==> src/rtl/alu_seq.sv <==
// alu_seq: registered ALU. ADD/SUB/AND/OR/XOR/SHL/SHR complete in one cycle.
// MUL uses an iterative shift-add multiplier when ALU_SEQ_MUL_EN is defined.
// Without the macro, MUL completes in one cycle with err set and a zero result.
module alu_seq #(
    parameter int WIDTH = 16
) (
    input  logic             clk,
    input  logic             rstn,
    input  logic             start,
    input  logic [2:0]       op,
    input  logic [WIDTH-1:0] a,
    input  logic [WIDTH-1:0] b,
    output logic             busy,
    output logic             done,
    output logic [WIDTH-1:0] result,
    output logic             carry,
    output logic             zero,
    output logic             ovf,
    output logic             err
);

    typedef enum logic [2:0] {
        OP_ADD = 3'b000,
        OP_SUB = 3'b001,
        OP_AND = 3'b010,
        OP_OR  = 3'b011,
        OP_XOR = 3'b100,
        OP_SHL = 3'b101,
        OP_SHR = 3'b110,
        OP_MUL = 3'b111
    } op_e;

    // Architectural output registers.
    logic [WIDTH-1:0] result_q, result_d;
    logic             carry_q, carry_d;
    logic             zero_q, zero_d;
    logic             ovf_q, ovf_d;
    logic             err_q, err_d;
    logic             done_q, done_d;

    // Single-cycle ALU outputs for the operands currently on the inputs.
    logic [WIDTH-1:0] alu_res;
    logic             alu_carry;
    logic             alu_ovf;
    logic             alu_err;
    logic [WIDTH:0]   add_ext;
    logic [WIDTH:0]   sub_ext;
    logic [WIDTH:0]   shl_ext;
    logic [WIDTH:0]   shr_ext;

`ifdef ALU_SEQ_MUL_EN
    typedef enum logic {
        IDLE = 1'b0,
        MULT = 1'b1
    } state_e;

    localparam int CNT_W = $clog2(WIDTH);

    state_e             state_q, state_d;
    logic [2*WIDTH-1:0] acc_q, acc_d;
    logic [2*WIDTH-1:0] mcand_q, mcand_d;
    logic [2*WIDTH-1:0] acc_sum;
    logic [WIDTH-1:0]   mplier_q, mplier_d;
    logic [CNT_W-1:0]   cnt_q, cnt_d;

    assign busy = (state_q == MULT);
`else
    assign busy = 1'b0;
`endif

    // Compute the result of a single-cycle operation from the live inputs.
    // NOTE: every signal written here gets a default first, so no path can infer a latch.
    always_comb begin
        // Extra top bit catches carry/borrow; the shifts keep the last bit moved out.
        add_ext   = {1'b0, a} + {1'b0, b};
        sub_ext   = {1'b0, a} - {1'b0, b};
        shl_ext   = {1'b0, a} << b[3:0];
        shr_ext   = {a, 1'b0} >> b[3:0];
        alu_res   = '0;
        alu_carry = 1'b0;
        alu_ovf   = 1'b0;
        alu_err   = 1'b0;
        case (op_e'(op))
            OP_ADD: begin
                alu_res   = add_ext[WIDTH-1:0];
                alu_carry = add_ext[WIDTH];
                alu_ovf   = (a[WIDTH-1] == b[WIDTH-1]) && (add_ext[WIDTH-1] != a[WIDTH-1]);
            end
            OP_SUB: begin
                alu_res   = sub_ext[WIDTH-1:0];
                alu_carry = sub_ext[WIDTH];
                alu_ovf   = (a[WIDTH-1] != b[WIDTH-1]) && (sub_ext[WIDTH-1] != a[WIDTH-1]);
            end
            OP_AND: alu_res = a & b;
            OP_OR:  alu_res = a | b;
            OP_XOR: alu_res = a ^ b;
            OP_SHL: begin
                alu_res   = shl_ext[WIDTH-1:0];
                alu_carry = shl_ext[WIDTH];
            end
            OP_SHR: begin
                alu_res   = shr_ext[WIDTH:1];
                alu_carry = shr_ext[0];
            end
            OP_MUL: begin
`ifndef ALU_SEQ_MUL_EN
                alu_err = 1'b1;
`endif
            end
        endcase
    end

    // Next-state logic: accept requests, step the multiplier, publish results.
    always_comb begin
        result_d = result_q;
        carry_d  = carry_q;
        zero_d   = zero_q;
        ovf_d    = ovf_q;
        err_d    = err_q;
        done_d   = 1'b0;
`ifdef ALU_SEQ_MUL_EN
        state_d  = state_q;
        acc_d    = acc_q;
        mcand_d  = mcand_q;
        mplier_d = mplier_q;
        cnt_d    = cnt_q;
        acc_sum  = acc_q + (mplier_q[0] ? mcand_q : '0);
        case (state_q)
            IDLE: begin
                if (start) begin
                    if (op == OP_MUL) begin
                        state_d  = MULT;
                        acc_d    = '0;
                        mcand_d  = {{WIDTH{1'b0}}, a};
                        mplier_d = b;
                        cnt_d    = '0;
                    end else begin
                        result_d = alu_res;
                        carry_d  = alu_carry;
                        zero_d   = (alu_res == '0);
                        ovf_d    = alu_ovf;
                        err_d    = alu_err;
                        done_d   = 1'b1;
                    end
                end
            end
            MULT: begin
                acc_d    = acc_sum;
                mcand_d  = mcand_q << 1;
                mplier_d = mplier_q >> 1;
                cnt_d    = cnt_q + CNT_W'(1);
                if (cnt_q == CNT_W'(WIDTH - 1)) begin
                    state_d  = IDLE;
                    cnt_d    = '0;
                    result_d = acc_sum[WIDTH-1:0];
                    carry_d  = |acc_sum[2*WIDTH-1:WIDTH];
                    ovf_d    = |acc_sum[2*WIDTH-1:WIDTH];
                    zero_d   = (acc_sum[WIDTH-1:0] == '0);
                    err_d    = 1'b0;
                    done_d   = 1'b1;
                end
            end
        endcase
`else
        if (start) begin
            result_d = alu_res;
            carry_d  = alu_carry;
            zero_d   = (alu_res == '0);
            ovf_d    = alu_ovf;
            err_d    = alu_err;
            done_d   = 1'b1;
        end
`endif
    end

    // State and output registers with asynchronous active-low reset.
    // NOTE: sequential state uses non-blocking assignments so every flop samples pre-edge values.
    always_ff @(posedge clk or negedge rstn) begin
        if (!rstn) begin
            result_q <= '0;
            carry_q  <= 1'b0;
            zero_q   <= 1'b1;
            ovf_q    <= 1'b0;
            err_q    <= 1'b0;
            done_q   <= 1'b0;
`ifdef ALU_SEQ_MUL_EN
            state_q  <= IDLE;
            acc_q    <= '0;
            mcand_q  <= '0;
            mplier_q <= '0;
            cnt_q    <= '0;
`endif
        end else begin
            result_q <= result_d;
            carry_q  <= carry_d;
            zero_q   <= zero_d;
            ovf_q    <= ovf_d;
            err_q    <= err_d;
            done_q   <= done_d;
`ifdef ALU_SEQ_MUL_EN
            state_q  <= state_d;
            acc_q    <= acc_d;
            mcand_q  <= mcand_d;
            mplier_q <= mplier_d;
            cnt_q    <= cnt_d;
`endif
        end
    end

    assign result = result_q;
    assign carry  = carry_q;
    assign zero   = zero_q;
    assign ovf    = ovf_q;
    assign err    = err_q;
    assign done   = done_q;

endmodule

==> config.mk <==
export PLATFORM = ihp-sg13g2
export DESIGN_NAME = alu_seq
export DESIGN_NICKNAME = d
export VERILOG_FILES = /design/src/rtl/alu_seq.sv
export SDC_FILE = /design/constraint.sdc
export NUM_CORES = 1
export LEC_CHECK = 0
export BUFFER_PORTS_ARGS = -buffer_cell sg13g2_buf_2
export CORE_UTILIZATION = 28
export CTS_BUF_LIST = sg13g2_buf_8 sg13g2_buf_16
export CTS_CLUSTER_DIAMETER = 50
export CTS_CLUSTER_SIZE = 6
export DETAILED_ROUTE_END_ITERATION = 8
export GPL_TIMING_DRIVEN = 0
export SYNTH_ARGS = -nofsm -noshare
export SYNTH_HDL_FRONTEND = slang
export SYNTH_SLANG_ARGS = --single-unit
export TNS_END_PERCENT = 100
==> constraint.sdc <==
create_clock -name clk -period 2.15 [get_ports clk]
set_input_delay 0.3225 -clock clk [delete_from_list [all_inputs] [get_ports clk]]
set_output_delay 0.3225 -clock clk [all_outputs]
set_load 0.05 [all_outputs]
Word level (Yosys, flattened, before mapping)
Index checks and enable logic that the tools add are counted.

Output and inout bits: 22. Memory bits (read-only): 0. Memories kept: 0. Register bits: 21. Bits in writable memories: 0. Bits in latches: 0.

Reduce and logical (&&, ||, !) cells: 4. Mux-type cells: 5. Eq/ne operators: 11. $add $sub $neg: 2. Multipliers: 0. Div/mod/pow operators: 0. $lt $le $gt $ge: 0. Bitwise gates (word level): 3. Shift operators: 2.

Operators by type and width (number): $pmux 16 s7 (1); $add 16x16->17 (1); $shl 16x4->17 (1); $shr 17x4->17 (1); $sub 16x16->17 (1); $and 16x16->16 (1); $logic_not 16->1 (1); $or 16x16->16 (1); $xor 16x16->16 (1); $eq 3x3->1 const B (4); $eq 3x2->1 const B (2); $pmux 1 s4 (1); $eq 3x1->1 const B (1); $logic_not 3->1 (1); $ne 1x1->1 (3); $logic_and 1x1->1 (2); $mux 1 (2); $pmux 1 s2 (1); $eq 1x1->1 (1).

Depth between registers and ports, before layout
Gate-level depths: netlist (run 1).

Depth in word-level cells: 4. Mapped depth: 14. Mapped depth without buffers: 11.

Worst setup path after synthesis (run 1)
No wires, ideal clock.

Kind: in2reg. Start point: in a[3]. End point: reg zero_q, in the netlist zero. Setup time: 0.136 ns. Required time: 2.014 ns. Stages: 13. Path slack: 0.123 ns. Arrival: 1.891 ns. Cell sequence: buf_4 -> nand2b_1 -> o21ai_1 -> a21o_2 -> a221oi_1 -> buf_4 -> a21o_2 -> xnor2_1 -> a221oi_1 -> and4_1 -> nand4_1 -> nor4_2 -> a22oi_1.

Cells in the longest elaborated chain, start to end: 3. Elaborated cells on any way between the ends: 9. Those cells by class: add/sub (2); shift (2); mux (1); bitwise (3); reduce/logical (1).

Ends and longest elaborated chain: from (decl) (line 11) `input logic [WIDTH-1:0] a,`; $sub 16x16->17, or another cell as far along (line 76) `sub_ext = {1'b0, a} - {1'b0, b};`; $pmux 16 s7 * (line 83) `case (op_e'(op))`; $logic_not 16->1 * (line 168) `zero_d = (alu_res == '0);`; to (signal assigned) (line 196) `zero_q <= zero_d;`; to (decl) (line 36) `logic zero_q, zero_d;`.

Mark *: on every way between the ends. The rest lies on a longest branch, timed or not. A chain may end at the register's enable or synchronous reset.

Worst setup path in the final report (run 1)
Start point: in b[0]. End point: reg zero_q, in the netlist zero.

Cells in the longest elaborated chain, start to end: 3. Elaborated cells on any way between the ends: 9. Those cells by class: add/sub (2); shift (2); mux (1); bitwise (3); reduce/logical (1).

Ends and longest elaborated chain: from (decl) (line 12) `input logic [WIDTH-1:0] b,`; $sub 16x16->17, or another cell as far along (line 76); $pmux 16 s7 * (line 83); $logic_not 16->1 * (line 168).

Marked as above.

==> results of run 1 <==
layout by cell type, fill, tap and decap left out, types with 4 or more instances in the layout:
cell type	netlist	routed
nor2_2	1	5
and3_1	5	5
nand2_1	70	68
buf_2	18	64
nor3_1	30	26
xor2_1	12	12
buf_4	10	15
nand3b_1	5	5
buf_8	6	21
dfrbpq_1	21	21
inv_1	34	34
buf_1	53	141
and4_1	5	5
nand4_1	11	11
a21o_1	13	13
a22oi_1	25	25
a221oi_1	35	35
mux4_1	8	8
nor4_1	12	10
nor2b_1	14	14
buf_16	0	7
xnor2_1	14	14
a21oi_1	73	72
or2_1	7	7
nand2b_1	23	23
and2_1	20	20
mux2_1	46	45
nand3_1	24	24
nor3_2	0	4
o21ai_1	78	78
nor2_1	86	82
routing by layer:
metal | global-route usage | share of wire | wire [um]
Metal2 | 0.199 | 0.46 | 13300
Metal4 | 0.00494 | 0.081 | 2370
Metal3 | 0.138 | 0.46 | 13400
Metal5 | 0 | 0.0040 | 117
synth_stat cells (18+ instances only):
master	instances	area [um2]
a21oi_1	73	662
nand2_1	70	508
buf_1	53	385
and2_1	20	181
inv_1	34	185
nor3_1	30	272
nand3_1	24	218
a22oi_1	25	271
mux2_1	46	835
buf_2	18	163
nand2b_1	23	209
nor2_1	86	624
dfrbpq_1	21	1030
a221oi_1	35	508
o21ai_1	78	708
through the flow:
step	total power [W]	instance area (um2)	instances	util	TNS, ps
after floorplan	0.00121	8720	772	-	0
after global placement	0.00142	9010	804	0.294	-1520
after detailed placement	0.00146	9480	869	0.310	-4710
after CTS	0.00183	10300	927	0.336	-170
after global routing	0.00197	10600	936	0.347	-799
final	0.00188	10600	936	0.347	-217
power breakdown:
part | total [W] | internal (W) | switching, W
clock network | 0.000291 | 0.000176 | 0.000114
registers | 0.000598 | 0.000582 | 0.0000157
logic | 0.000993 | 0.000406 | 0.000587
registers in the layout (all words and copies together), names as in the netlist:
signal  cells
ovf         1
carry       1
err         1
zero        1
result     16
done        1
kinds of logic (layout without fill, tap and decap cells):
| group | Yosys count | after routing | share of synthesized area |
|---|---|---|---|
| compound gates | 228 | 228 | 0.272 |
| flops | 21 | 21 | 0.118 |
| xor+xnor | 26 | 26 | 0.0433 |
| buf+inv | 122 | 286 | 0.118 |
| other cells | 1 | 1 | 0.000832 |
| mux | 54 | 54 | 0.131 |
| simple gates | 320 | 320 | 0.317 |
final cells by class:
cell class              count  area share
clock buffers               5      0.0111
inverters                  35      0.0190
tie cells                   1    0.000683
plain buffers              87      0.0895
clock inverters             3     0.00154
repair buffers            156       0.147
multi-input cells         628       0.634
flip-flops and latches     21      0.0968
path summary, 6_finish.rpt:
kind / slack (ps) / end
setup / recovery: -130 / zero
hold / removal: 270 / done
setup reg to reg: 1720 / result[4]
hold reg to reg: 290 / err
max in group asynchronous: 1210 / result[7]
min in group asynchronous: 470 / zero
what timing repair did:
action	in CTS	in global routing
endpoints found under the setup margin	9	7
setup buffers	50	13
pin swaps	16	20
resized for setup	52	43
==> impl_metrics.tcl, run 1 <==
set metrics [dict create \
    crit_type "primary input to register" \
    fp.coreArea_um2 30600 \
    insertion_delay_ps 140 \
    ios 60 \
    required_ps 2160 \
    drv_fanout 0 \
    numCtsBuffers 5 \
    grt_pass1_wl_um 43500 \
    antenna_found_initial 0 \
    tightestPinTransition_ps 503 \
    drc 0 \
    cp.depth 15 \
    drt-total-wl_um 29100 \
    synthesis.area_um2 8720 \
    htree_levels 2 \
    tap_cells 0 \
    path_clk_slew_ps 30 \
    p_leak_nw 1290 \
    die_h_um 211 \
    path_cells "buf_8 -> buf_4 -> buf_4 -> buf_2 -> buf_2 -> buf_2 -> mux4_1 -> nand2_1 -> nand4_1 -> a221oi_1 -> buf_1 -> and4_1 -> nand4_1 -> nor4_2 -> a22oi_1" \
    avgSynthCellArea_um2 11.3 \
    wl_per_cell_um 31.1 \
    hold_path_depth 1 \
    period_share 1.06 \
    row_count 46 \
    max_stage_delay_ps 280 \
    hold_buffers 0 \
    cts_tree "done" \
    synthCells 772 \
    crit_start "b[0]" \
    dp_hpwl_um 23400 \
    vias_per_cell 7.02 \
    dr.pass1.iters 5 \
    rsz0062_at_grt "true" \
    die-area_um2 44700 \
    worstPathArrival_ps 2290 \
    nNetsFinal 973 \
    syn2layout_area_growth_pct 21.8 \
    layout_setup_ws_ps -129 \
    hold_slack_ps 273 \
    via_count 6571 \
    numPortBuffers 32 \
    cp-start-kind "primary input" \
    ys.flop_type "dfrbpq_1" \
    hold_viol 0 \
    fill_cells 2107 \
    crit_path_top_delay_cell "mux4_1" \
    syn-num-nets 810 \
    multi_input_area_um2 6740 \
    skew_ps 0 \
    drtAntennaViolNets 0 \
    antenna_cells 0 \
    path_max_fanout 8 \
    hold_class "primary input to register" \
    cp_top_family "buffers and inverters" \
    ys_warn_count 1 \
    drive_gt1_frac 0.143 \
    cts_root_buf "buf_8" \
    grt_max_degree 9 \
    path_buf_inv 7 \
    min_period_ps 2280 \
    start_util 0.285 \
    p_per_area_nw_per_um2 177 \
    slew_violations 0 \
    hold_start "start" \
    seq_area_um2 1030 \
    critPathMostFrequentCell "buf_2" \
    globalRouteOverflowTotal 0 \
    clk_path_buf_depth 2 \
    status "finished, violations left" \
    die_x_um 211 \
    grt_pass1_vias 6299 \
    endpoint_kind "register" \
    slew_headroom 0.799 \
    r2r-start "result[4]" \
    cts_num_sinks 21 \
    reg2reg_depth 2 \
    ys_types 38 \
    failed_checks "negative setup slack" \
    place_congestion 0.593 \
    track_usage 0.0837 \
    cap_violations 0 \
    drt_iter0_markers 622 \
    vdd_ir_drop_max_mv 4.28 \
    dpl_worst_slack_ps -768 \
    max_freq_mhz 439 \
    ys_seq_area_frac 0.118 \
    finalSetupViolCount 3 \
    yosys_register_bits 21 \
]
Power figures use the tool's default switching activity.
==> inputs of run 2 (changes only) <==
--- a/config.mk
+++ b/config.mk
@@ -12,6 +12,8 @@
 export CTS_CLUSTER_SIZE = 6
 export DETAILED_ROUTE_END_ITERATION = 8
 export GPL_TIMING_DRIVEN = 0
+export RECOVER_POWER = 25
+export SETUP_SLACK_MARGIN = 0.3
 export SYNTH_ARGS = -nofsm -noshare
 export SYNTH_HDL_FRONTEND = slang
 export SYNTH_SLANG_ARGS = --single-unit
==> run 2 against run 1 <==
- the flow still finishes with violations (negative setup slack)
- clock-buffer cell count did not move
- core utilization rose by 2.5 points
- sequential share of layout area fell by 0.66 points
- critical path depth rose by 1
- non-clock buffer count rose by 44
- setup slack got worse by 130 ps
- register-to-register slack barely moved
- highest routed layer unchanged
==> impl_metrics.tcl, run 2 (synthesized netlist as in run 1, its figures left out) <==
set metrics [dict create \
    antenna_found_initial 0 \
    endpoint_kind "register" \
    hold_class "primary input to register" \
    cp-start-kind "primary input" \
    dp_hpwl_um 23300 \
    tightestPinTransition_ps 468 \
    worstPathArrival_ps 2430 \
    max_freq_mhz 414 \
    htree_levels 2 \
    rr_endpoint "result[2]" \
    slew_headroom 0.813 \
    hold_slack_ps 277 \
    clk_path_buf_depth 2 \
    finalSetupViolCount 4 \
    start_util 0.285 \
    cap_violations 0 \
    drv_fanout 0 \
    hold_buffers 0 \
    crit_type "primary input to register" \
    min_period_ps 2410 \
    path_cells "buf_16 -> buf_16 -> buf_16 -> a221oi_1 -> a21o_2 -> a221oi_1 -> buf_2 -> buf_8 -> a21o_2 -> xnor2_1 -> a221oi_1 -> buf_2 -> and4_1 -> nand4_1 -> nor4_2 -> a22oi_1" \
    cts_root_buf "buf_8" \
    status "finished, violations left" \
    globalRouteOverflowTotal 0 \
    reg2reg_depth 2 \
    layout_setup_ws_ps -263 \
    vias_per_cell 6.90 \
    nNetsFinal 1017 \
    row_count 46 \
    grt_pass1_vias 6454 \
    numPortBuffers 32 \
    cts_tree "done" \
    path_max_fanout 4 \
    dr.pass1.iters 5 \
    via_count 6764 \
    die_x_um 211 \
    track_usage 0.0855 \
    drt_iter0_markers 624 \
    die-area_um2 44700 \
    grt_pass1_wl_um 44700 \
    slew_violations 0 \
    max_stage_delay_ps 220 \
    layoutNonFillerInstCount 980 \
    hold_viol 0 \
    path_buf_inv 6 \
    setup_tns_ps -760 \
    placedCellCount 869 \
    cp_top_family "compound AO/OA/AOI/OAI gates" \
    numCtsBuffers 5 \
    period_share 1.12 \
    required_ps 2160 \
    cts_num_sinks 21 \
    r2r-start "result[2]" \
    drt-total-wl_um 30200 \
    mostFrequentLayoutCell "buf_1" \
    syn2layout_area_growth_pct 30.8 \
    p_per_area_nw_per_um2 172 \
    skew_ps 0 \
    endpoint "zero" \
    path_clk_slew_ps 30 \
    ios 60 \
    largest_reg_flops 16 \
    crit_start "a[3]" \
    crit_path_top_delay_cell "a221oi_1" \
    final_cell_mix "buf_1, o21ai_1, nor2_1" \
    antenna_cells 0 \
    place_congestion 0.592 \
    insertion_delay_ps 140 \
    wl_per_cell_um 30.8 \
    rsz0062_at_grt "true" \
    fp.coreArea_um2 30600 \
    dpl_worst_slack_ps -652 \
    p_leak_nw 1260 \
    vdd_ir_drop_max_mv 2.55 \
    cp.depth 16 \
    drtAntennaViolNets 0 \
    fill_cells 2052 \
    drc 0 \
    tap_cells 0 \
    drive_gt1_frac 0.181 \
    failed_checks "negative setup slack" \
    die_h_um 211 \
    grt_max_degree 9 \
    r2r_setup_slack_ps 1720 \
]
-- run 2: cell types whose count changed in the layout (fill, tap and decap cells not counted), sizes merged --
cell,before,now
buf,248,292
-- run 2: metal layers --
metal / vias to the layer above / wire length (um) / track usage
Metal4: 10 / 3080 / 0.00692
Metal2: 3131 / 13500 / 0.201
Metal5: - / 50 / 0
Metal1: 3185 / - / -
Metal3: 438 / 13600 / 0.141
-- run 2: how the worst min path moves through the flow --
stage | startpoint | end | slack (ps) | cells past startpoint
after global routing | start | done | 270 | 1
after floorplan | start | done | 350 | 0
final | start | done | 280 | 1
after global placement | err | err | 280 | 2
after detailed placement | result[3] | result[3] | 290 | 2
after CTS | start | done | 270 | 1
-- run 2: where the power goes --
part / switching [W] / total [W] / internal [W]
combinational: 0.000619 / 0.00108 / 0.000466
clock: 0.000106 / 0.000283 / 0.000176
sequential: 0.0000159 / 0.000598 / 0.000582
total: 0.000741 / 0.00197 / 0.00122
-- run 2: worst reg2reg max path, delay by kind of cell, from the launching register on --
| kind | cells | stage delay, ps |
|---|---|---|
| AO/OA/AOI/OAI | 1 | 80 |
| flip-flops | 1 | 190 |
| AND/OR/NAND/NOR | 1 | 40 |
-- run 2: cell type report --
class / instances / area (um2) / share of cell area
Buffer: 87 / 1080 / 0.0948
Clock buffer: 5 / 118 / 0.0103
Clock inverter: 3 / 16.3 / 0.00143
Inverter: 35 / 203 / 0.0178
Multi-Input combinational cell: 628 / 6880 / 0.604
Sequential cell: 21 / 1030 / 0.0902
Tie cell: 1 / 7.26 / 0.000636
Timing Repair Buffer: 200 / 2070 / 0.181
-- run 2: per-stage QoR --
step,cell area (um2),power (W),util
final,11400,0.00197,0.372
after global routing,11400,0.00206,0.372
after CTS,10700,0.00188,0.350
after detailed placement,9540,0.00147,0.311
after global placement,9070,0.00143,0.296
after floorplan,8780,0.00121,-
-- run 2: what timing repair did --
action                     4_1_cts  5_1_grt
resized for setup               82       70
setup buffers                   75       28
pin swaps                       30       35
setup endpoints to repair       19       15
==> inputs of run 3 (changes only) <==
--- a/config.mk
+++ b/config.mk
@@ -5,7 +5,9 @@
 export SDC_FILE = /design/constraint.sdc
 export NUM_CORES = 1
 export LEC_CHECK = 0
+export ABC_AREA = 1
 export BUFFER_PORTS_ARGS = -buffer_cell sg13g2_buf_2
+export CAP_MARGIN = 20
 export CORE_UTILIZATION = 28
 export CTS_BUF_LIST = sg13g2_buf_8 sg13g2_buf_16
 export CTS_CLUSTER_DIAMETER = 50
==> run 3 against run 2 <==
- the flow still finishes with violations (negative setup slack)
- clock-buffer cell count unchanged
- cell count shrank 10%
- design area fell by 20%
- fmax down 1.4%
- core utilization grew 0.15 points
- highest routed layer unchanged
==> impl_metrics.tcl, run 3 <==
set metrics [dict create \
    final_cell_mix "buf_1, nand2_1, inv_1" \
    largest_reg_flops 16 \
    dp_hpwl_um 17600 \
    finalSetupViolCount 8 \
    vdd_ir_drop_max_mv 3.01 \
    crit_start "b[0]" \
    drt-total-wl_um 22300 \
    synthesis.area_um2 7040 \
    synth_most_common_cell "nand2_1" \
    drt_iter0_markers 398 \
    syn-num-nets 724 \
    ys_types 37 \
    die_x_um 194 \
    drv_fanout 0 \
    dr.pass1.iters 4 \
    cts_root_buf "buf_8" \
    fp.coreArea_um2 24500 \
    ys.flop_type "dfrbpq_1" \
    cts_num_sinks 21 \
    tap_cells 0 \
    grt_pass1_wl_um 33500 \
    drive_gt1_frac 0.235 \
    avgSynthCellArea_um2 10.3 \
    critPathMostFrequentCell "buf_1" \
    synthCells 686 \
    status "finished, violations left" \
    p_per_area_nw_per_um2 186 \
    layout_setup_ws_ps -297 \
    dpl_worst_slack_ps -763 \
    endpoint_kind "register" \
    ios 60 \
    htree_levels 2 \
    rsz0062_at_grt "true" \
    cts_tree "done" \
    path_buf_inv 18 \
    place_congestion 0.512 \
    path_clk_slew_ps 30 \
    crit_type "primary input to register" \
    setup_tns_ps -1140 \
    drtAntennaViolNets 0 \
    clk_path_buf_depth 2 \
    worstPathArrival_ps 2470 \
    globalRouteOverflowTotal 0 \
    die_h_um 194 \
    fill_cells 1689 \
    placedCellCount 768 \
    cp-start-kind "primary input" \
    nNetsFinal 917 \
    p_leak_nw 999 \
    grt_pass1_vias 5121 \
    min_period_ps 2450 \
    track_usage 0.0768 \
    yosysTopAreaCellShare 0.146 \
    required_ps 2170 \
    yosys_register_bits 21 \
    wl_per_cell_um 25.3 \
    seq_area_um2 1030 \
    tightestPinTransition_ps 352 \
    ys_warn_count 1 \
    r2r-start "zero" \
    start_util 0.288 \
    synth_common_cells "nand2_1, inv_1, nor2_1" \
    crit_path_top_delay_cell "nand3_1" \
    totalPowerFinal_w 0.00170 \
    slew_headroom 0.860 \
    fin_area_um2 9150 \
    syn2layout_area_growth_pct 30.0 \
    skew_ps 0 \
    grt_max_degree 9 \
    mostFrequentLayoutCell "buf_1" \
    row_count 41 \
    dpl_cell_area_um2 7760 \
    die-area_um2 37500 \
    via_count 5369 \
    antenna_cells 0 \
    slew_violations 0 \
    drc 0 \
    numPortBuffers 51 \
    synth_area_leaders "dfrbpq_1, nand2_1, a21oi_1" \
    netlist.top_cell.by_area "dfrbpq_1" \
    max_stage_delay_ps 190 \
    hold_viol 0 \
    layoutNonFillerInstCount 880 \
    cap_violations 0 \
    cp_top_family "buffers and inverters" \
    ys_seq_area_frac 0.146 \
    max_freq_mhz 409 \
    antenna_found_initial 0 \
    hold_class "register to register" \
    multi_input_area_um2 5190 \
    hold_start "result[5]" \
    numCtsBuffers 5 \
    path_max_fanout 8 \
    failed_checks "negative setup slack" \
    insertion_delay_ps 140 \
    period_share 1.14 \
    vias_per_cell 6.10 \
]
==> run 3: cell types whose count changed after synthesis, moves of 17 or more <==
cell	previous run	this run
and2_1	20	3
nand2_2	0	40
a221oi_1	35	11
buf_1	53	16
nand2_1	70	113
mux2_1	46	16
o21ai_1	78	49
nand3_1	24	61
inv_1	34	88
==> run 3: per-stage QoR <==
| step | utilization | hold slack, ps |
|---|---|---|
| after floorplan | - | 355 |
| after global placement | 0.308 | 288 |
| after detailed placement | 0.317 | 291 |
| after CTS | 0.360 | 282 |
| after global routing | 0.374 | 294 |
| final | 0.374 | 296 |
==> run 3: cell families (layout without fill, tap and decap cells) <==
kind of cell,after synthesis,count (layout),share of synthesized area
AO/OA/AOI/OAI,148,148,0.206
AND/OR/NAND/NOR,370,370,0.451
other,1,1,0.00103
XOR/XNOR,5,5,0.0103
multiplexers,16,16,0.0412
buffers and inverters,125,319,0.144
flip-flops,21,21,0.146
==> run 3: area by class of cell <==
cell class / count / area share
clock buffers: 5 / 0.0129
inverters: 93 / 0.0601
plain buffers: 32 / 0.0599
repair buffers: 186 / 0.185
clock inverters: 3 / 0.00179
multi-input cells: 539 / 0.567
tie cells: 1 / 0.000793
flip-flops and latches: 21 / 0.112
==> run 3: timing repair <==
item                                    CTS  global route
endpoints found under the setup margin   16            15
setup buffers                            86            18
gates cloned                              0             0
hold buffers                              0             0
pin swaps                                21            25
gates resized for setup                  53            44
==> run 3: worst reg2reg max path, stage by stage (launching register included) <==
cell	delay, ps
dfrbpq_1	170
inv_1	40
nand2_1	40
nor2b_1	90
==> run 3: routing by layer <==
layer / global-route usage / vias up / wire (um)
Metal5: 0 / - / 42
Metal4: 0.00166 / 4 / 1570
Metal3: 0.127 / 268 / 10100
Metal2: 0.184 / 2427 / 10600
Metal1: - / 2670 / -
==> run 3: path summary, 6_finish.rpt <==
path / end / slack, ps / cells past startpoint
worst min-delay path: result[5] / 300 / 2
worst max-delay path: result[3] / -300 / 26
worst max register to register: zero / 1690 / 3
min in group asynchronous: zero / 380 / 1
worst min register to register: result[5] / 300 / 2
max in group asynchronous: result[3] / 1290 / 3
==> run 3: power breakdown <==
| group | internal [W] | switching [W] |
|---|---|---|
| combinational | 0.000325 | 0.000493 |
| clock | 0.000175 | 0.000101 |
| sequential | 0.000588 | 0.0000180 |
| total | 0.00109 | 0.000612 |
